[config.mk]
export PLATFORM = ihp-sg13g2
export DESIGN_NAME = seq_restoring_divider
export DESIGN_NICKNAME = d
export VERILOG_FILES = /design/src/rtl/seq_restoring_divider.sv
export SDC_FILE = /design/constraint.sdc
export NUM_CORES = 1
export LEC_CHECK = 0
export ABC_CLOCK_PERIOD_IN_PS = 2060
export CORE_ASPECT_RATIO = 0.6
export CORE_UTILIZATION = 55
export CTS_CLUSTER_SIZE = 6
export DETAILED_ROUTE_END_ITERATION = 6
export DONT_BUFFER_PORTS = 1
export PLACE_DENSITY = 0.77
export SYNTH_ARGS = -nofsm -noshare
export SYNTH_HDL_FRONTEND = slang
export SYNTH_SLANG_ARGS = --single-unit
[constraint.sdc]
create_clock -name clk -period 2.06 [get_ports clk]
set_input_delay 0.309 -clock clk [delete_from_list [all_inputs] [get_ports clk]]
set_output_delay 0.309 -clock clk [all_outputs]
set_load 0.01 [all_outputs]
[src/rtl/seq_restoring_divider.sv]
// seq_restoring_divider
//   Iterative radix-2 restoring divider. It divides a 2N-bit unsigned dividend
//   by an N-bit unsigned divisor and produces one quotient bit per clock,
//   starting with the MSB. Only one operation is in flight at a time.
//
// Ports
//   clk          rising-edge clock
//   rst_n        asynchronous active-low reset
//   in_valid     dividend/divisor valid
//   in_ready     high only while IDLE; the operation is accepted on in_valid&&in_ready
//   dividend     2N-bit unsigned dividend
//   divisor      N-bit unsigned divisor
//   out_valid    result valid; held until out_ready
//   out_ready    consumer accepts the result
//   quotient     2N-bit unsigned quotient (all ones on divide-by-zero)
//   remainder    N-bit unsigned remainder (dividend[N-1:0] on divide-by-zero)
//   div_by_zero  the divisor of this result was zero
module seq_restoring_divider #(
  parameter int N = 16
) (
  input  logic           clk,
  input  logic           rst_n,
  input  logic           in_valid,
  output logic           in_ready,
  input  logic [2*N-1:0] dividend,
  input  logic [N-1:0]   divisor,
  output logic           out_valid,
  input  logic           out_ready,
  output logic [2*N-1:0] quotient,
  output logic [N-1:0]   remainder,
  output logic           div_by_zero
);

  localparam int CW = $clog2(2 * N);

  typedef enum logic [1:0] {
    IDLE = 2'd0,
    CALC = 2'd1,
    DONE = 2'd2
  } state_t;

  state_t         state;
  state_t         state_next;
  logic [2*N-1:0] dvd_sh;
  logic [N-1:0]   dvs;
  logic [N:0]     rem_r;
  logic [2*N-1:0] quo_sh;
  logic [CW-1:0]  cnt;

  logic [N:0]     r_shift;
  logic           r_ge;
  logic [N:0]     r_next;

  // One restoring step. The partial remainder is N+1 bits wide so that a
  // shifted value of 2^N or more still compares correctly against the divisor.
  always_comb begin
    r_shift = {rem_r[N-1:0], dvd_sh[2*N-1]};
    r_ge    = (r_shift >= {1'b0, dvs});
    r_next  = r_ge ? (r_shift - {1'b0, dvs}) : r_shift;
  end

  assign in_ready = (state == IDLE);

  // State register.
  always_ff @(posedge clk or negedge rst_n) begin
    if (!rst_n) begin
      state <= IDLE;
    end else begin
      state <= state_next;
    end
  end

  // Next-state logic. A zero divisor skips CALC and goes straight to DONE.
  always_comb begin
    state_next = state;
    case (state)
      IDLE: begin
        if (in_valid) begin
          state_next = (divisor == '0) ? DONE : CALC;
        end
      end
      CALC: begin
        if (cnt == '0) begin
          state_next = DONE;
        end
      end
      DONE: begin
        if (out_valid && out_ready) begin
          state_next = IDLE;
        end
      end
      default: state_next = IDLE;
    endcase
  end

  // Datapath and output registers. For a normal division, the first DONE
  // cycle copies the finished quotient and remainder into the output registers
  // and raises out_valid. A divide-by-zero loads its result at the accept edge.
  // The output registers keep their values after the result is consumed.
  always_ff @(posedge clk or negedge rst_n) begin
    if (!rst_n) begin
      dvd_sh      <= '0;
      dvs         <= '0;
      rem_r       <= '0;
      quo_sh      <= '0;
      cnt         <= '0;
      out_valid   <= 1'b0;
      quotient    <= '0;
      remainder   <= '0;
      div_by_zero <= 1'b0;
    end else begin
      case (state)
        IDLE: begin
          if (in_valid) begin
            dvd_sh <= dividend;
            dvs    <= divisor;
            if (divisor == '0) begin
              quotient    <= '1;
              remainder   <= dividend[N-1:0];
              div_by_zero <= 1'b1;
              out_valid   <= 1'b1;
            end else begin
              rem_r  <= '0;
              quo_sh <= '0;
              cnt    <= CW'(2 * N - 1);
            end
          end
        end
        CALC: begin
          rem_r  <= r_next;
          quo_sh <= {quo_sh[2*N-2:0], r_ge};
          dvd_sh <= {dvd_sh[2*N-2:0], 1'b0};
          if (cnt != '0) begin
            cnt <= cnt - 1'b1;
          end
        end
        DONE: begin
          if (!out_valid) begin
            quotient    <= quo_sh;
            remainder   <= rem_r[N-1:0];
            div_by_zero <= 1'b0;
            out_valid   <= 1'b1;
          end else if (out_ready) begin
            out_valid <= 1'b0;
          end
        end
        default: begin
          out_valid <= 1'b0;
        end
      endcase
    end
  end

endmodule

==> summary.txt, run 1 <==
Worst setup path
  – CP endpoint kind: register
  – Critical Path AT: 2.26 ns
  – Crit-path max FO: 5
  – WP data required: 2.30 ns
  – Kind of critical path: reg -> reg
  – Reg2reg path depth: 13
  – Setup crit start kind: register

Timing
  – Fmax: 494.6 MHz
  – Final Max Slew Viols: 0
  – Slew HR: 77.24%
  – Final setup margin: 0.03808 ns
  – Final cycle utilization of the critical path: 98.15%
  – Worst-margin pin slew: 0.5707 ns
  – Unrepaired setup endpoints after global routing: yes
  – Worst Clk Skew: 0.007634 ns
  – Hold Vio Cnt, Final: 0
  – Max-fanout violation count: 1
  – Final setup viols: 0
  – Min Tclk post-route: 2.022 ns

CTS
  – CTS Buf Count: 49
  – Max clock buf depth: 3
  – CTS tree: built
  – H-tree depth: 5
  – Root Buffer: buf_8
  – Cts hold-fix bufs: 0
  – # clock sinks: 153
  – Clock Latency Late Sink: 0.36 ns
  – CTS clk-pin slew, worst paths: 0.03 ns

Synthesis
  – Cells after Synth: 854
  – Top_reg_cell synth: dfrbpq_1
  – Area share of the largest cell type after synthesis: 54.50%
  – Seq/Total Area, Yosys: 54.50%
  – Yosys warns: 1
  – Synth unique cells: 32
  – Avg Inst Size Synth: 16.10 um^2
  – Post-synth top area cell: dfrbpq_1
  – Most common cell in the synthesized netlist: dfrbpq_1
  – Post-synth top cells: dfrbpq_1, a21oi_1, inv_1, nor2_1, nand2_1
  – Ranking of synthesized cells by area: dfrbpq_1, a21oi_1, nor2_1, o21ai_1, nand2_1
  – Register bit count reported by yosys: 153
  – Post-Syn Area: 0.01375 mm^2
  – Syn_nets: 906

Layout
  – Layout Nets: 996
  – Final Non-Filler Cells: 949
  – Antenna cells: 0
  – Fillers: 1,168
  – Area delta synth->final: 14.18%
  – Layout cell share with drive strength beyond 1: 9.062%
  – Final Instance Area: 0.01570 mm^2

Power and ir drop
  – Leak: 673.5 nW
  – Worst VDD drop: 12,380 uV
  – Cell area power density: 899.6 mW/mm^2

Detailed routing
  – Metal2 wire length: 13.15 mm
  – Antenna Violating Nets Remaining: 0
  – DRT Pass-1 Iters: 4
  – Routed wire per std cell: 28.81 um
  – Drt drc: 0
  – Metal4 wire len: 542 um
  – DR vias/cell: 6.478
  – DRT Wirelength: 27.34 mm
  – DR iter-0 viols: 402
  – WL Metal3: 13.64 mm
  – Via count: 6,148

Worst hold path
  – Worst min path class: in -> async

Global routing
  – Antenna violations before repair: 0
  – Vias in the first global route: 6,313
  – Largest net degree at the start of global routing: 154
  – Tot GR Track Use: 9.845%
  – Total global routing overflow: 0
  – First-pass GRT wire length: 43.20 mm

Status
  – Failing checks: max-fanout violations
  – Outcome: finished, violations left

Floorplan
  – Die area: 0.03766 mm^2
  – Die W: 239.1 um
  – Row count: 32
  – Initial Util: 55.87%
  – Die H: 157.5 um
  – Num ports: 103
  – Tap cell count: 0
  – Core Region: 0.02462 mm^2

Run
  – Max Cap Viol: 0

Placed design
  – Routability cong.: 0.5404
  – Number of I/O port buffers: 0
  – Placed cell areas: 0.01402 mm^2
  – Dpl ws: 0.01647 ns
  – Inst Count DP: 887
  – HPWL after detailed placement: 19.82 mm
through the flow:
step / utilization (%) / total power [W] / TNS, ns / hold WS, ns
floorplan: - / 0.009479 / 0 / 0.2599
global placement: 56.96 / 0.01042 / 0 / 0.2706
detailed placement: 56.96 / 0.01054 / 0 / 0.2760
CTS: 63.23 / 0.01392 / 0 / 0.05723
global route: 63.79 / 0.01493 / -0.8269 / 0.04668
finish: 63.79 / 0.01413 / 0 / 0.05115
what timing repair did:
| item | in CTS | in global routing |
|---|---|---|
| setup endpoints to repair | 0 | 17 |
| setup buffers | 0 | 6 |
| hold endpoints to repair | 0 | 0 |
| resized for setup | 0 | 18 |
cell type report:
cell class	count	area (um^2)	area share (%)
Sequential cell	153	7508	47.81
Multi-Input combinational cell	553	5305	33.78
Clock buffer	49	1504	9.578
Timing Repair Buffer	99	869.1	5.534
Inverter	88	479.0	3.050
Clock inverter	7	38.10	0.2426
critical path: stages (launching register included):
cell and delay (ns):
dfrbpq_2 0.21, nand2b_2 0.11, and4_1 0.16, nand4_1 0.18, buf_1 0.12, or3_1 0.14
or3_2 0.16, nand3_1 0.10, nor4_2 0.07, nor3_2 0.20, buf_1 0.16, nand3_1 0.10
xnor2_1 0.11, o21ai_1 0.08
power breakdown:
| group | switching [W] | internal [W] |
|---|---|---|
| Sequential | 0.000757 | 0.00586 |
| Clock | 0.00102 | 0.00231 |
| Combinational | 0.00228 | 0.00190 |
layout by cell type (no fill, tap or decap), types with 2 or more instances in the layout:
master	count
nand3_1	14
xnor2_1	16
nor2_1	78
or4_2	3
or2_1	4
a21oi_1	117
a22oi_1	36
nor4_1	7
nand4_1	9
nor3_1	12
o21ai_1	61
buf_16	16
buf_2	8
dfrbpq_2	7
nand2b_2	4
buf_8	40
buf_1	81
nand2_1	74
mux2_1	18
inv_1	95
nor2b_1	6
a221oi_1	6
nand2b_1	18
nand3b_1	4
nor4_2	2
buf_4	3
a21o_1	3
and2_1	42
xor2_1	8
dfrbpq_1	146
or3_1	6
sequential cells by signal, indices dropped and copies added (netlist names):
name / count
dvd_sh: 32
quo_sh: 32
quotient: 32
dvs: 16
rem_r: 16
remainder: 16
cnt: 5
state: 2
div_by_zero: 1
out_valid: 1
final timing paths:
path / endpoint / startpoint / slack (ns)
worst min register to register: dvd_sh[22] / dvd_sh[22] / 0.28
worst max-delay path: rem_r[7] / dvs[9] / 0.04
worst max register to register: rem_r[7] / dvs[9] / 0.04
max in group asynchronous: dvs[14] / rst_n / 1.84
worst min-delay path: quotient[15] / rst_n / 0.05
min in group clk: dvs[9] / divisor[9] / 0.08
cells by family (layout without fill, tap and decap cells):
| family | count (synthesis) | in the layout | synth area share, % |
|---|---|---|---|
| buf+inv | 148 | 243 | 7.296 |
| flops | 153 | 153 | 54.50 |
| mux | 18 | 18 | 2.375 |
| compound gates | 224 | 224 | 15.60 |
| simple gates | 287 | 287 | 17.69 |
| xor+xnor | 24 | 24 | 2.533 |
per-layer routing:
layer	track usage [%]	vias up	share of wire, %
Metal3	17.17	118	50
Metal2	22.81	2875	48
Metal5	0	-	0
Metal1	-	3155	-
Metal4	0.07307	0	2.0
Power figures use the tool's default switching activity.
==> inputs of run 2 (changes only) <==
- ABC_CLOCK_PERIOD_IN_PS: 2060 -> 2400
- PLACE_DENSITY: 0.77 -> 0.8
- REMOVE_ABC_BUFFERS: not set -> 1
- clock period: 2.06 -> 2.4 ns (I/O delays scaled with it)
==> run 2 against run 1 <==
- largest cell class unchanged
- cell count is 3.1% lower
- sequential cell count stayed put
- the flow still finishes with violations (max-fanout violations)
- critical endpoint is now rem_r[5]
- sequential power is 14% lower
- clock-buffer cell count stayed put
==> summary.txt, run 2 (synthesis gave the netlist of run 1 again) <==
Worst setup path
  – Worst Setup EP: rem_r[5]
  – Critical Path AT: 2.43 ns
  – WP data required: 2.64 ns
  – Reg2Reg Setup Slack: 0.20 ns
  – Kind of critical path: reg -> reg
  – Reg2reg path depth: 13
  – R2r endpoint: rem_r[5]
  – Setup crit start kind: register
  – Crit-path max FO: 8
  – Critical path launch point: rem_r[1]
  – CP endpoint kind: register
  – Reg2reg start: rem_r[1]

Timing
  – Max-fanout violation count: 1
  – Hold Vio Cnt, Final: 0
  – Unrepaired setup endpoints after global routing: no
  – Final cycle utilization of the critical path: 91.48%
  – Slew HR: 85.00%
  – Final setup viols: 0
  – Final Max Slew Viols: 0
  – Worst-margin pin slew: 0.3762 ns
  – Final hold slack: 0.1044 ns
  – Worst Clk Skew: 0.008187 ns
  – Min Tclk post-route: 2.195 ns
  – Fmax: 455.5 MHz
  – Fin Setup TNS: 0 ns

Layout
  – Largest regs: dvd_sh: 32 flops, quo_sh: 32 flops, quotient: 32 flops
  – Commonest non-fill, non-tap cells in the layout: dfrbpq_1, a21oi_1, inv_1, nor2_1, nand2_1
  – Antenna cells: 0
  – Final Instance Area: 0.01531 mm^2
  – Fillers: 1,209
  – Layout Nets: 967
  – Util after Layout: 62.18%
  – Layout cell share with drive strength beyond 1: 6.630%
  – Most common cell after layout, fill and taps aside: dfrbpq_1
  – Final Non-Filler Cells: 920
  – Area delta synth->final: 11.29%

CTS
  – CTS clk-pin slew, worst paths: 0.03 ns
  – CTS Buf Count: 49
  – CTS tree: built
  – # clock sinks: 153
  – H-tree depth: 5
  – Root Buffer: buf_8
  – Max clock buf depth: 3
  – Clock Latency Late Sink: 0.37 ns

Detailed routing
  – DRT Pass-1 Iters: 4
  – Routed wire per std cell: 28.11 um
  – Metal4 wire len: 489 um
  – Drt drc: 0
  – Via count: 5,925
  – Antenna Violating Nets Remaining: 0
  – DR iter-0 viols: 450
  – DRT Wirelength: 25.86 mm
  – Metal2 wire length: 12.09 mm
  – DR vias/cell: 6.440
  – WL Metal3: 13.28 mm

Global routing
  – Antenna violations before repair: 0
  – Vias in the first global route: 6,285
  – Total global routing overflow: 0
  – First-pass GRT wire length: 41.31 mm
  – Largest net degree at the start of global routing: 154
  – Tot GR Track Use: 9.427%

Power and ir drop
  – Cell area power density: 767.6 mW/mm^2
  – Leak: 687.6 nW
  – Worst VDD drop: 21,030 uV

Floorplan
  – Die area: 0.03766 mm^2
  – Die W: 239.1 um
  – Die H: 157.5 um
  – Tap cell count: 0
  – Num ports: 103
  – Row count: 32
  – Core Region: 0.02462 mm^2
  – Initial Util: 55.87%

Placed design
  – Placed cell areas: 0.01375 mm^2
  – Number of I/O port buffers: 0
  – Inst Count DP: 863
  – Routability cong.: 0.5336
  – HPWL after detailed placement: 18.79 mm

Run
  – Max Cap Viol: 0

Status
  – Failing checks: max-fanout violations
  – Outcome: finished, violations left

Worst hold path
  – Worst min path class: in -> async
[run 2: stage by stage]
stage / setup slack, ns / power, W
2_1_floorplan: -0.7493 / 0.007905
3_3_place_gp: 0.2340 / 0.008710
3_5_place_dp: 0.1615 / 0.008835
4_1_cts: 0.1547 / 0.01172
5_1_grt: 0.01902 / 0.01244
6_report: 0.2046 / 0.01175
[run 2: critical path: stages, from the launching register on]
cell and delay [ns]:
dfrbpq_1 0.21, nand2b_1 0.11, nand3_1 0.18, nand4_1 0.15, a221oi_1 0.10, buf_2 0.12, or3_1 0.16, a221oi_1 0.23
nor4_1 0.11, nor3_1 0.17, buf_2 0.18, nand3_1 0.13, xnor2_1 0.14, o21ai_1 0.09
[run 2: layer usage]
metal	vias to the layer above	share of wire [%]	GRT usage (%)
Metal4	0	1.9	0
Metal2	2727	47	21.23
Metal1	3097	-	-
Metal3	101	51	16.94
Metal5	-	0	0
[run 2: power by group]
| part | internal [W] | total [W] | switching (W) |
|---|---|---|---|
| combinational | 0.00140 | 0.00317 | 0.00177 |
| sequential | 0.00502 | 0.00571 | 0.000695 |
| clock | 0.00198 | 0.00287 | 0.000882 |
| total | 0.00840 | 0.0117 | 0.00334 |
[run 2: cell type report]
type	instances	area, um^2	share of cell area, %
inverter	88	479.0	3.129
clock buffer	49	1504	9.827
sequential	153	7495	48.97
multi-input combinational	553	5255	34.33
timing repair buffer	70	535.2	3.497
clock inverter	7	38.10	0.2489
[run 2: what timing repair did]
action                                  4_1_cts  5_1_grt
hold buffers                                  0        0
endpoints found under the setup margin        0       16
setup buffers                                 0        1
resized for setup                             0        2
[run 2: worst min-delay path by stage]
stage                      from          to  slack [ns]
detailed placement   dvd_sh[24]  dvd_sh[24]        0.28
global route         divisor[4]      dvs[4]         0.1
floorplan                cnt[2]      cnt[2]        0.26
global placement     dvd_sh[11]  dvd_sh[11]        0.27
CTS                 divisor[15]     dvs[15]        0.11
finish                    rst_n   quo_sh[9]        0.10
==> inputs of run 3 (changes only) <==
- ABC_CLOCK_PERIOD_IN_PS: 2400 -> 2000
- PLACE_DENSITY: 0.8 -> 0.83
- clock period: 2.4 -> 2 ns (I/O delays scaled with it)
==> run 3 against run 2 <==
- the run ends with max-fanout violations, negative setup slack unresolved
- clock skew down 0.0021 ns
- sequential share of layout area down 1.6 points
- sequential power up 19%
- via count up 5.8%
- clock power up 20%
- core utilization up 2.1 points
- combinational power up 45%
- critical path type unchanged
- largest cell class unchanged
- largest power group unchanged
- highest routed layer unchanged
==> summary.txt, run 3 (synthesis gave the netlist of run 1 again) <==
Floorplan
  – Initial Util: 55.87%
  – Die H: 157.5 um
  – Tap cell count: 0
  – Row count: 32
  – Die area: 0.03766 mm^2
  – Num ports: 103
  – Die W: 239.1 um
  – Core Region: 0.02462 mm^2

Power and ir drop
  – Clock power frac: 23.2%
  – Worst VDD drop: 9476 uV
  – Comb power frac: 31.0%
  – Psw: 0.004294 W
  – Leak: 665.1 nW
  – Flop pwr share: 45.7%
  – Cell area power density: 936.5 mW/mm^2
  – Switching share of power: 28.97%
  – Int Power: 0.01053 W

Timing
  – Final setup viols: 16
  – Worst Clk Skew: 0.006117 ns
  – Fin Setup TNS: -1.112 ns
  – Slew HR: 86.15%
  – Fmax: 472.6 MHz
  – Max-fanout violation count: 1
  – Final cycle utilization of the critical path: 105.8%
  – Final setup margin: -0.1160 ns
  – Worst-margin pin slew: 0.3472 ns
  – Min Tclk post-route: 2.116 ns
  – Unrepaired setup endpoints after global routing: yes
  – Final hold slack: 0.04002 ns
  – Hold Vio Cnt, Final: 0
  – Final Max Slew Viols: 0

CTS
  – H-tree depth: 5
  – # clock sinks: 153
  – CTS Buf Count: 49
  – CTS tree: built
  – Clock Latency Late Sink: 0.36 ns
  – Max clock buf depth: 3
  – Cts hold-fix bufs: 0
  – Root Buffer: buf_8
  – CTS clk-pin slew, worst paths: 0.03 ns

Worst setup path
  – Worst path depth: 15
  – Slowest stage cell, crit path: dfrbpq_2
  – Reg2reg path depth: 15
  – CP Cell Sequence: nand3b_1 -> nand3_1 -> nand4_1 -> a221oi_1 -> buf_2 -> buf_1 -> or4_2 -> nand3_1 -> nor4_2 -> nor3_2 -> buf_8 -> buf_16 -> nand2_2 -> xor2_1 -> o21ai_1
  – Reg2Reg Setup Slack: -0.12 ns
  – Kind of critical path: reg -> reg
  – CP max stage delay: 0.20 ns
  – WP data required: 2.24 ns
  – Crit-path max FO: 5
  – Most frequent CP cell: nand3_1
  – Critical Path AT: 2.36 ns
  – CP endpoint kind: register
  – CP delay by family, top: simple AND/OR/NAND/NOR gates
  – WP buf/inv: 4
  – Setup crit start kind: register

Detailed routing
  – DR iter-0 viols: 459
  – Routed wire per std cell: 28.43 um
  – Drt drc: 0
  – DRT Wirelength: 27.58 mm
  – DRT Pass-1 Iters: 4
  – Antenna Violating Nets Remaining: 0
  – Via count: 6,271
  – DR vias/cell: 6.465

Global routing
  – Total global routing overflow: 0
  – First-pass GRT wire length: 42.70 mm
  – Vias in the first global route: 6,313
  – Antenna violations before repair: 0
  – Tot GR Track Use: 9.676%
  – Largest net degree at the start of global routing: 154

Layout
  – Layout cell share with drive strength beyond 1: 8.969%
  – Commonest non-fill, non-tap cells in the layout: dfrbpq_1, a21oi_1, buf_1, inv_1, nor2_1
  – Antenna cells: 0
  – Largest regs: dvd_sh: 32 flops, quo_sh: 32 flops, quotient: 32 flops
  – Area delta synth->final: 15.08%
  – Final Instance Area: 0.01583 mm^2
  – Most common cell after layout, fill and taps aside: dfrbpq_1
  – Fillers: 1,171
  – Final Non-Filler Cells: 970
  – Layout Nets: 1,017

Status
  – Outcome: finished, violations left
  – Failing checks: max-fanout violations, negative setup slack

Placed design
  – Routability cong.: 0.5344
  – Placed cell areas: 0.01404 mm^2
  – Number of I/O port buffers: 0
  – Inst Count DP: 898
  – HPWL after detailed placement: 19.47 mm

Worst hold path
  – Worst min path class: in -> async

Run
  – Max Cap Viol: 0
run 3: changes by cell type in the layout (fill, tap and decap cells not counted), sizes merged:
cell	previous run	this run
buf	119	169
run 3: area by class of cell:
cell class	instances	area (um^2)	area share, %
clock inverters	7	38.10	0.2407
multi-input cells	553	5305	33.52
clock buffers	49	1504	9.504
flip-flops and latches	153	7504	47.41
repair buffers	120	994.3	6.282
inverters	88	480.8	3.038
run 3: path summary, 6_finish.rpt:
kind,end,startpoint
setup / recovery,rem_r[1],dvs[1]
hold / removal,quo_sh[9],rst_n
setup reg to reg,rem_r[1],dvs[1]
hold reg to reg,dvd_sh[25],dvd_sh[25]
max in group asynchronous,quo_sh[23],rst_n
min in group clk,dvs[14],divisor[14]
run 3: worst register-to-register path, stage by stage, from the launching register on:
cell and delay [ns]:
dfrbpq_2 0.20, nand3b_1 0.11, nand3_1 0.07, nand4_1 0.18
a221oi_1 0.20, buf_2 0.14, buf_1 0.11, or4_2 0.10
nand3_1 0.18, nor4_2 0.18, nor3_2 0.10, buf_8 0.10
buf_16 0.08, nand2_2 0.03, xor2_1 0.13, o21ai_1 0.08
run 3: metal layers:
layer | routed length (um) | global-route usage [%]
Metal3 | 13010 | 16.23
Metal4 | 952 | 0.1583
Metal2 | 13620 | 23.20
Metal5 | 0 | 0
run 3: repair_timing:
item / in CTS / in global routing
setup buffers: 2 / 15
gates resized for setup: 1 / 20
pin swaps: 1 / 21
endpoints found under the setup margin: 16 / 16
run 3: per-stage QoR:
step | setup WS, ns | power, W | util [%]
4_1_cts | 0.004216 | 0.01437 | 63.41
3_3_place_gp | 0.006997 | 0.01063 | 57.05
3_5_place_dp | -0.1275 | 0.01085 | 57.05
6_report | -0.1160 | 0.01482 | 64.29
5_1_grt | -0.2916 | 0.01565 | 64.29
2_1_floorplan | -1.149 | 0.009486 | -
run 3: power by group through the flow:
stage	Sequential, W	Clock [W]	Combinational, W
finish	0.00678	0.00344	0.00460
detailed placement	0.00680	0	0.00405
global placement	0.00678	0	0.00385
floorplan	0.00661	0	0.00288
CTS	0.00679	0.00346	0.00411
global route	0.00691	0.00362	0.00512
